==> config.mk <==
export PLATFORM = asap7
export DESIGN_NAME = shared_reg_arbiter_flat
export DESIGN_NICKNAME = d
export VERILOG_FILES = /design/src/rtl/shared_reg_arbiter_if.sv /design/src/rtl/shared_reg_arbiter.sv /design/src/flat_wrapper.sv
export SDC_FILE = /design/constraint.sdc
export NUM_CORES = 1
export LEC_CHECK = 0
export ABC_AREA = 1
export BUFFER_PORTS_ARGS = -buffer_cell BUFx2_ASAP7_75t_R
export CORE_ASPECT_RATIO = 1.4
export CORE_MARGIN = 1
export CORE_UTILIZATION = 52
export CORNER = TC
export CTS_CLUSTER_DIAMETER = 50
export DETAILED_ROUTE_END_ITERATION = 8
export GPL_ROUTABILITY_DRIVEN = 0
export GPL_TIMING_DRIVEN = 0
export PLACE_DENSITY = 0.83
export SYNTH_ARGS = -nofsm -noshare
export SYNTH_HDL_FRONTEND = slang
export SYNTH_SLANG_ARGS = --single-unit
export TNS_END_PERCENT = 30
==> constraint.sdc <==
# times in ps, capacitances in fF
create_clock -name clk -period 290 [get_ports clk]
set_clock_uncertainty 10 [all_clocks]
set_input_delay 14.5 -clock clk [delete_from_list [all_inputs] [get_ports clk]]
set_output_delay 14.5 -clock clk [all_outputs]
set_load 3 [all_outputs]
==> src/rtl/shared_reg_arbiter_if.sv <==
// Bus between the requesting control units (master) and the shared-register arbiter (slave).
// fsm_state mirrors the arbiter FSM (0 = IDLE, 1 = GRANT) so checkers can observe it.
interface shared_reg_arbiter_if #(
  parameter int NREQ  = 4,
  parameter int WIDTH = 8
);
  localparam int IW = $clog2(NREQ);

  logic [NREQ-1:0]       req;
  logic [NREQ*WIDTH-1:0] wdata;
  logic [NREQ-1:0]       gnt;
  logic [NREQ-1:0]       ack;
  logic [WIDTH-1:0]      q;
  logic [IW-1:0]         owner;
  logic                  busy;
  logic                  fsm_state;

  modport master (
    output req, wdata,
    input  gnt, ack, q, owner, busy, fsm_state
  );

  modport slave (
    input  req, wdata,
    output gnt, ack, q, owner, busy, fsm_state
  );
endinterface

==> src/rtl/shared_reg_arbiter.sv <==
// Round-robin arbiter owning a single WIDTH-bit register shared by NREQ requesters.
// Handshake: a requester holds req[i] and its wdata slice stable until it sees ack[i] for one cycle;
// dropping req[i] while granted aborts the write without touching q, owner or the priority pointer.
module shared_reg_arbiter #(
  parameter int NREQ  = 4,
  parameter int WIDTH = 8
) (
  input  logic                  clk,
  input  logic                  reset,
  shared_reg_arbiter_if.slave   bus
);
  localparam int IW = $clog2(NREQ);
  localparam logic [NREQ-1:0] ONE = NREQ'(1);

  typedef enum logic {IDLE = 1'b0, GRANT = 1'b1} state_e;

  state_e           state_q;
  logic [IW-1:0]    ptr_q;
  logic [IW-1:0]    win_q;
  logic [IW-1:0]    owner_q;
  logic [NREQ-1:0]  gnt_q;
  logic [NREQ-1:0]  ack_q;
  logic [WIDTH-1:0] q_q;
  logic             busy_q;

  logic [IW-1:0]    win_d;
  logic [IW-1:0]    cand;

  // Walk offsets from farthest to nearest so the set bit closest to ptr wins.
  always_comb begin
    win_d = ptr_q;
    cand  = ptr_q;
    for (int i = NREQ - 1; i >= 0; i--) begin
      cand = ptr_q + IW'(i);
      if (bus.req[cand]) win_d = cand;
    end
  end

  always_ff @(posedge clk) begin
    if (reset) begin
      state_q <= IDLE;
      ptr_q   <= '0;
      win_q   <= '0;
      owner_q <= '0;
      gnt_q   <= '0;
      ack_q   <= '0;
      q_q     <= '0;
      busy_q  <= 1'b0;
    end else begin
      case (state_q)
        IDLE: begin
          ack_q <= '0;
          if (|bus.req) begin
            gnt_q   <= ONE << win_d;
            win_q   <= win_d;
            busy_q  <= 1'b1;
            state_q <= GRANT;
          end else begin
            gnt_q <= '0;
          end
        end
        GRANT: begin
          gnt_q   <= '0;
          busy_q  <= 1'b0;
          state_q <= IDLE;
          if (bus.req[win_q]) begin
            q_q     <= bus.wdata[int'(win_q)*WIDTH +: WIDTH];
            ack_q   <= ONE << win_q;
            owner_q <= win_q;
            ptr_q   <= win_q + IW'(1);
          end else begin
            ack_q <= '0;
          end
        end
        default: state_q <= IDLE;
      endcase
    end
  end

  assign bus.gnt       = gnt_q;
  assign bus.ack       = ack_q;
  assign bus.q         = q_q;
  assign bus.owner     = owner_q;
  assign bus.busy      = busy_q;
  assign bus.fsm_state = state_q;
endmodule

==> src/flat_wrapper.sv <==
// flat-port wrapper written by rule: the top's interface ports become plain ports
module shared_reg_arbiter_flat 
#(
  parameter int NREQ  = 4,
  parameter int WIDTH = 8
)
  (clk, reset, bus_req, bus_wdata, bus_gnt, bus_ack, bus_q, bus_owner, bus_busy, bus_fsm_state);
  shared_reg_arbiter_if #(.NREQ(NREQ), .WIDTH(WIDTH)) bus_i ();
  input  logic clk;
  input  logic reset;
  input wire logic [$bits(bus_i.req)-1:0] bus_req;
  input wire logic [$bits(bus_i.wdata)-1:0] bus_wdata;
  output wire logic [$bits(bus_i.gnt)-1:0] bus_gnt;
  output wire logic [$bits(bus_i.ack)-1:0] bus_ack;
  output wire logic [$bits(bus_i.q)-1:0] bus_q;
  output wire logic [$bits(bus_i.owner)-1:0] bus_owner;
  output wire logic [$bits(bus_i.busy)-1:0] bus_busy;
  output wire logic [$bits(bus_i.fsm_state)-1:0] bus_fsm_state;
  assign bus_i.req = bus_req;
  assign bus_i.wdata = bus_wdata;
  assign bus_gnt = bus_i.gnt;
  assign bus_ack = bus_i.ack;
  assign bus_q = bus_i.q;
  assign bus_owner = bus_i.owner;
  assign bus_busy = bus_i.busy;
  assign bus_fsm_state = bus_i.fsm_state;
  shared_reg_arbiter #(.NREQ(NREQ), .WIDTH(WIDTH)) u_core (.clk(clk), .reset(reset), .bus(bus_i));
endmodule
After elaboration in Yosys (flattened, before gate mapping)
Cells that the tools add are included.
{"block": "totals", "elab_cells": 47, "ff_bits": 24, "output_inout_bits": 20}
{"block": "op_classes", "n_eq_ne": 1, "bitwise_logic": 1, "mux": 22, "n_lt_le_gt_ge": 5, "shift": 3, "reduce_logical": 3, "addsub": 4}
{"op": "32-bit by 6-bit variable part select with 8-bit output", "n": 1}
{"op": "4-bit case mux with 2 select lines", "n": 2}
{"op": "2-bit by 3-bit less-than comparator with 1-bit output, second input constant", "n": 5}
{"op": "1-bit binary-select mux with 2-bit select", "n": 5}
{"op": "2-bit 2-to-1 mux", "n": 4}
{"op": "4-bit 2-to-1 mux", "n": 2}
{"op": "1-bit by 2-bit left shift with 4-bit output, first input constant", "n": 2}
{"op": "1-bit 2-to-1 mux", "n": 7}
{"op": "2-bit by 1-bit adder with 2-bit output, second input constant", "n": 2}
{"op": "2-bit adder, second input constant", "n": 2}
{"op": "1-bit case mux with 2 select lines", "n": 2}
{"op": "2-bit AND reduction", "n": 2}
{"op": "4-bit OR reduction", "n": 1}
{"op": "2-bit by 1-bit != test with 1-bit output, second input constant", "n": 1}
{"op": "1-bit inverter", "n": 1}

Depth between registers and ports, before layout
Gate-level depths: netlist (run 1).
{"block": "logic_depth", "word_depth": 10, "mapped_depth": 10, "mapped_depth_nobuf": 9}

Worst setup path after synthesis (run 1)
OpenSTA, ideal clock, no wires.
{"block": "synth_path", "kind": "register to register", "startpoint": "reg u_core.win_q[0]", "endpoint": "reg u_core.ptr_q[0]", "period_less_slack_ps": 267.0, "required_time_ps": 259.4, "setup_time_ps": 20.6, "setup_slack_ps": 23.0, "n_path_buf": 2, "stages_incl_launch_ff": 10, "arrival_ps": 236.4, "path_cell_list": "DFFHQNx1 BUFx6f INVx4 NOR2x2 AO22x1 AO21x1 NAND2x2 BUFx6f OAI21x1 NOR2x2"}
{"block": "synth_via", "elab_chain_cells": 3}
{"item": "from (decl)", "line": "shared_reg_arbiter.sv:19", "rtl": "logic [IW-1:0] win_q;"}
{"item": "from (signal assigned)", "line": "shared_reg_arbiter.sv:55", "rtl": "win_q <= win_d;"}
{"item": "1-bit binary-select mux with 2-bit select", "line": "shared_reg_arbiter.sv:66", "rtl": "if (bus.req[win_q]) begin"}
{"item": "1-bit 2-to-1 mux (implied by the code)", "line": "shared_reg_arbiter.sv:66"}
{"item": "2-bit AND reduction (no line)"}
{"item": "to (signal assigned)", "line": "shared_reg_arbiter.sv:70", "rtl": "ptr_q <= win_q + IW'(1);"}
{"item": "to (decl)", "line": "shared_reg_arbiter.sv:18", "rtl": "logic [IW-1:0] ptr_q;"}
Several ways; a longest one is shown, not always the timed one. The select of a mux whose other input is x is not followed.
A chain may end at the register's enable or synchronous reset.

Worst setup path after layout (run 1)
Ends and elaborated chain as after synthesis.

==> results of run 1 <==
## what timing repair did
action / CTS / global route
hold endpoints to repair: 10 / 0
resized for setup: 0 / 2
hold buffers: 7 / 0
setup buffers: 0 / 5
endpoints found under the setup margin: 0 / 9
## metrics by stage
stage	setup TNS (ps)	util (%)	power [W]	hold slack (ps)
floorplan	0	-	0.0002378	27.06
finish	0	70.73	0.0003085	8.259
CTS	0	69.40	0.0003048	7.098
global route	-0.6738	70.73	0.0003191	7.112
global placement	0	67.47	0.0002631	30.56
detailed placement	0	67.47	0.0002639	30.82
## state kept, by name, indices dropped and copies added, names as in the netlist
name and flops:
u_core.bus.q 8, u_core.bus.ack 4, u_core.bus.gnt 4, u_core.bus.owner 2, u_core.ptr_q 2, u_core.win_q 2, u_core.bus.busy 1, u_core.bus.fsm_state 1
## logic make-up after synthesis
family                 after synthesis  synth area share [%]
XOR/XNOR                             2                 1.433
AND/OR/NAND/NOR                     77                 31.53
buffers and inverters               44                 11.60
AO/OA/AOI/OAI                       49                 24.17
flip-flops                          24                 31.27
## per-layer routing
layer	track usage, %	routed length [um]	vias up
M3	15.81	225	99
M4	2.396	42	34
M6	0	0	0
M7	0	0	-
M2	13.67	149	890
M1	-	-	762
M5	4.631	39	0
## report_power, final
group	leakage [nW]	internal [W]	switching, W
Sequential	5.34	0.000113	0.00000479
Combinational	19.4	0.0000696	0.0000788
Clock	0.281	0.0000123	0.0000305
Total	25.0	0.000194	0.000114
## path summary, 6_finish.rpt
path / cells past startpoint / from / slack (ps) / to
worst min-delay path: 5 / bus_wdata[19] / 8 / u_core.bus.q[3]$_SDFFE_PP0P_
worst max register to register: 9 / u_core.win_q[0]$_SDFFE_PP0P_ / 11 / u_core.ptr_q[0]$_SDFFE_PP0P_
worst max-delay path: 9 / u_core.win_q[0]$_SDFFE_PP0P_ / 11 / u_core.ptr_q[0]$_SDFFE_PP0P_
worst min register to register: 3 / u_core.bus.q[5]$_SDFFE_PP0P_ / 58 / u_core.bus.q[5]$_SDFFE_PP0P_
## area by class of cell
| class | instances | area share (%) |
|---|---|---|
| buffer | 8 | 3.020 |
| clock buffer | 3 | 0.7426 |
| clock inverter | 1 | 0.2475 |
| inverter | 36 | 5.792 |
| multi-input combinational | 128 | 43.42 |
| sequential | 24 | 23.76 |
| tap | 56 | 5.545 |
| timing repair buffer | 69 | 17.48 |
## cell usage in the layout (no fill, tap or decap), types with 6 or more instances in the layout
cell type  Yosys  layout
BUFx3          1       6
AND3x1         7       7
AOI21x1       14      14
OAI21x1        7       7
AND2x2        15      15
NOR2x1        19      19
NAND2x1       28      28
AO21x1        16      16
BUFx2          3      69
DFFHQNx1      24      24
INVx1         31      31
## critical path, stage by stage (launching register included)
cell and delay [ps]:
DFFHQNx1 61, BUFx6f 25, INVx4 10, NOR2x2 15, AO22x1 32, AO21x1 27
NAND2x2 28, BUFx6f 28, OAI21x1 14, NOR2x2 12
==> results_dict.tcl, run 1 <==
set metrics [dict create \
    synth.net_count 234 \
    port-buffer-count 56 \
    stdcell_area_um2 29.45 \
    final.fill_count 260 \
    ys.flop_type "DFFHQNx1" \
    seq_area_frac_synth_pct 31.27 \
    ant_nets 0 \
    min_period_ps 279.3 \
    layout-area-overhead-vs-synth_pct 31.60 \
    synth-seq-cells 24 \
    power-per-cell-area_nw_per_um2 10480 \
    cp.required_ps 317 \
    register_area_um2 6.998 \
    wirelength_um 458 \
    tritoncts.num_buffers 3 \
    grt_pass1_wl_um 726 \
    slew-limit-headroom_pct 71.45 \
    horizontal_extent_of_the_die_um 7.544 \
    ios 58 \
    asyncSetResetFlopFracSynth_pct 0 \
    tightestPinTransition_ps 91.37 \
    fraction_of_layout_instances_using_a_drive_strength_above_1_pct 41.64 \
    dpl.cell_count 308 \
    leakage_nw 25.00 \
    cts-htree-levels 1 \
    synth_common_cells "INVx1, NAND2x1, DFFHQNx1" \
    avgViaCountPerCell 5.492 \
    floorplan.core_area_um2 41.64 \
    dr.pass1.iters 2 \
    drc_violations_left 0 \
    detail_route.wl_per_cell_um 1.409 \
    cap_violations 0 \
    path_max_fanout 8 \
    post-place-ws_ps 5.996 \
    final-setup-viol-count 0 \
    final_hold_viol_count 0 \
    worst_setup_path_end_kind "flip-flop" \
    netlist_instances 196 \
    grt_pass1_vias 1754 \
    yosys.area.top_type "DFFHQNx1" \
    gr-total-overflow 0 \
    report.final.slew_viol_count 0 \
    synth_area_um2 22.38 \
    hold_class "in -> reg" \
    initial_utilization_pct 53.75 \
    pin_count_of_the_biggest_net_entering_global_routing 15 \
    cts-root-buf "BUFx2" \
    final_hpwl_dp_um 365.5 \
    core.rowCount 28 \
    cts.sinks 24 \
    drtIter0Drc 21 \
    placedInstanceArea_um2 28.10 \
    yosysWarnings 1 \
    max_freq_mhz 3580 \
    cp-start-kind "flip-flop" \
    cts.clk_slew.worst_paths_ps 42 \
    diodes 0 \
    dominant_cell_by_count_in_the_synthesized_netlist "INVx1" \
    cts_max_path_buffers 2 \
    vdd.ir_drop.worst_mv 4.370 \
    cp.arrival_ps 307 \
    critPathKind "reg -> reg" \
    track_usage_pct 7.527 \
    synth_area_leaders "DFFHQNx1, NAND2x1, NOR2x1, AOI21x1, AO21x1" \
    final_critical_path_setup_slack_ps 10.66 \
    fin_cells 325 \
    tritoncts "built" \
    synth_area_per_cell_um2 0.1142 \
    clk-insertion-delay-late_ps 50 \
    area_taken_by_multi_input_logic_gates_um2 12.79 \
    final_nets 308 \
    post_synth_num_cell_types 27 \
    dr_total_vias 1785 \
    proportion_of_netlist_area_held_by_the_largest_area_contributor_pct 31.27 \
    run_status "complete, no violations" \
    final_min_period_over_clock_period_pct 96.33 \
    floorplan.die.height_um 9.762 \
    die_area_um2 73.64 \
]
Note: power is estimated with default switching activity, not from simulation.
==> run 2, diff against run 1 <==
- CORE_ASPECT_RATIO: 1.4 -> 0.9
==> run 2 against run 1 <==
Combinational power barely moved. Hold slack lost 1.7 ps. Die area is 0.44% lower. Design area down 2.9%. Sequential share of layout area is 0.75 points higher. Largest power group unchanged. Final cell count is 5.5% lower. Highest routed layer unchanged. Via count hardly changed. Sequential power about the same. Critical path depth unchanged. Non-clock buffer count shrank 5.
==> results_dict.tcl, run 2 (synthesized netlist as in run 1, its figures left out) <==
set metrics [dict create \
    cts.sinks 24 \
    ios 58 \
    layout-area-overhead-vs-synth_pct 27.82 \
    avgViaCountPerCell 5.811 \
    wirelength_um 435 \
    cts-htree-levels 1 \
    drc_violations_left 0 \
    ant_nets 0 \
    floorplan.core_area_um2 40.74 \
    diodes 0 \
    min_period_ps 279.6 \
    cpMostUsedCell "BUFx6f" \
    cpPeakStageDelay_ps 59 \
    critPathKind "reg -> reg" \
    depth_of_the_worst_register_to_register_path 9 \
    path_max_fanout 10 \
    dr_total_vias 1784 \
    cap_violations 0 \
    final_hpwl_dp_um 350.4 \
    fraction_of_layout_instances_using_a_drive_strength_above_1_pct 40.68 \
    worst_setup_path_end_kind "flip-flop" \
    use_m3_pct 14.61 \
    hold_class "in -> reg" \
    cp.arrival_ps 303 \
    global_route_hottest_layer "M2" \
    max_freq_mhz 3577 \
    crit_path_cell_trace "BUFx6f, INVx4, NOR2x2, AO22x1, AO21x1, NAND2x2, BUFx6f, NAND2x1, AOI21x1" \
    grt_pass1_wl_um 702 \
    port-buffer-count 56 \
    tritoncts.num_buffers 3 \
    pin_count_of_the_biggest_net_entering_global_routing 13 \
    tns_ps 0 \
    timing.critical_path.slowest_stage_cell "DFFHQNx1" \
    stdcell_area_um2 28.61 \
    final_hold_viol_count 0 \
    floorplan.die.height_um 8.224 \
    final_common_cell "BUFx2" \
    final_nets 303 \
    final_min_period_over_clock_period_pct 96.41 \
    tritoncts "built" \
    track_usage_pct 7.487 \
    regToRegEndpoint "u_core.bus.owner[0]$_SDFFE_PP0P_" \
    initial_utilization_pct 54.94 \
    slew-limit-headroom_pct 70.81 \
    tightestPinTransition_ps 93.40 \
    hold_end "u_core.bus.q[5]$_SDFFE_PP0P_" \
    r2r_start "u_core.win_q[0]$_SDFFE_PP0P_" \
    power-per-cell-area_nw_per_um2 10500 \
    clk-insertion-delay-late_ps 47 \
    critical_path_buf_inv_count 3 \
    placedInstanceArea_um2 27.75 \
    gr-total-overflow 0 \
    core.rowCount 22 \
    drtIter0Drc 13 \
    setup.reg_to_reg.worst_slack_ps 10 \
    largest_register_ff_count 8 \
    cp.required_ps 313 \
    vdd.ir_drop.worst_mv 3.321 \
    cts_max_path_buffers 2 \
    cts.clk_slew.worst_paths_ps 38 \
    cts-root-buf "BUFx2" \
    grt_pass1_vias 1677 \
    final-setup-viol-count 0 \
    horizontal_extent_of_the_die_um 8.915 \
    cp-start-kind "flip-flop" \
    run_status "complete, no violations" \
    worst_path_dominant_cell_family "compound AO/OA/AOI/OAI gates" \
    rsz0062_at_grt "no" \
    dr.pass1.iters 2 \
    report.final.slew_viol_count 0 \
    globalRoutem2Util_pct 15.56 \
    timing.hold.worst_path_depth 4 \
    global_route_m4_usage_pct 2.733 \
    die_area_um2 73.32 \
    leakage_nw 24.35 \
    detail_route.wl_per_cell_um 1.417 \
    worst_hold_startpoint "bus_wdata[5]" \
    layout_common_cells "BUFx2, INVx1, NAND2x1" \
]
==> run 2: cell count changes in the layout (fill, tap and decap cells not counted), sizes merged <==
cell	previous run	this run
BUF	80	75
INV	37	36
==> run 2: worst register-to-register path: stages, from the launching register on <==
cell and delay [ps]:
DFFHQNx1 59, BUFx6f 26, INVx4 13, NOR2x2 16
AO22x1 32, AO21x1 27, NAND2x2 26, BUFx6f 31
NAND2x1 14, AOI21x1 12
==> run 2: cell type report <==
type / instances / area (um2)
fill: 248 / 12.13
clock buffer: 3 / 0.2187
tap: 44 / 1.283
multi-input combinational: 128 / 12.79
inverter: 36 / 1.706
timing repair buffer: 64 / 4.709
buffer: 8 / 0.8894
sequential: 24 / 7.013
==> run 2: worst max-delay path by stage <==
stage                                 start                                to  slack, ps  cells after the start
4_1_cts        u_core.win_q[0]$_SDFFE_PP0P_  u_core.bus.owner[0]$_SDFFE_PP0P_          6                      9
3_5_place_dp   u_core.win_q[0]$_SDFFE_PP0P_      u_core.ptr_q[0]$_SDFFE_PP0P_          9                      9
3_3_place_gp   u_core.win_q[1]$_SDFFE_PP0P_      u_core.ptr_q[0]$_SDFFE_PP0P_          9                      7
2_1_floorplan  u_core.win_q[0]$_SDFFE_PP0P_      u_core.ptr_q[0]$_SDFFE_PP0P_         23                      9
5_1_grt        u_core.win_q[0]$_SDFFE_PP0P_  u_core.bus.owner[0]$_SDFFE_PP0P_          3                      9
6_report       u_core.win_q[0]$_SDFFE_PP0P_  u_core.bus.owner[0]$_SDFFE_PP0P_         10                      9
==> run 2: metrics by stage <==
step	worst slack, ps	hold WS (ps)	util [%]	cells	total power [W]
after global routing	2.628	6.053	70.22	307	0.0003099
after global placement	8.930	30.13	68.11	296	0.0002626
after floorplan	22.99	27.06	-	196	0.0002378
final	10.40	6.585	70.22	307	0.0003004
after detailed placement	8.547	30.48	68.11	296	0.0002639
after CTS	6.495	0.03812	69.36	303	0.0002989
==> run 2: repair_timing <==
item / in CTS / in global routing
hold buffers: 4 / 1
endpoints found under the setup margin: 0 / 9
resized for setup: 0 / 1
hold endpoints to repair: 9 / 1
setup buffers: 0 / 3
==> run 2: layer usage <==
layer,part of all wire (%),wire (um),up-vias
M7,0,0,-
M6,0,0,0
M5,8.7,38,0
M4,8.7,38,37
M3,46,198,103
M2,37,159,893
M1,-,-,751
==> run 2: power by group <==
part | switching, W | internal [W] | total (W)
logic | 0.0000782 | 0.0000668 | 0.000145
clock network | 0.0000268 | 0.0000109 | 0.0000377
registers | 0.00000483 | 0.000113 | 0.000118
total | 0.000110 | 0.000190 | 0.000300
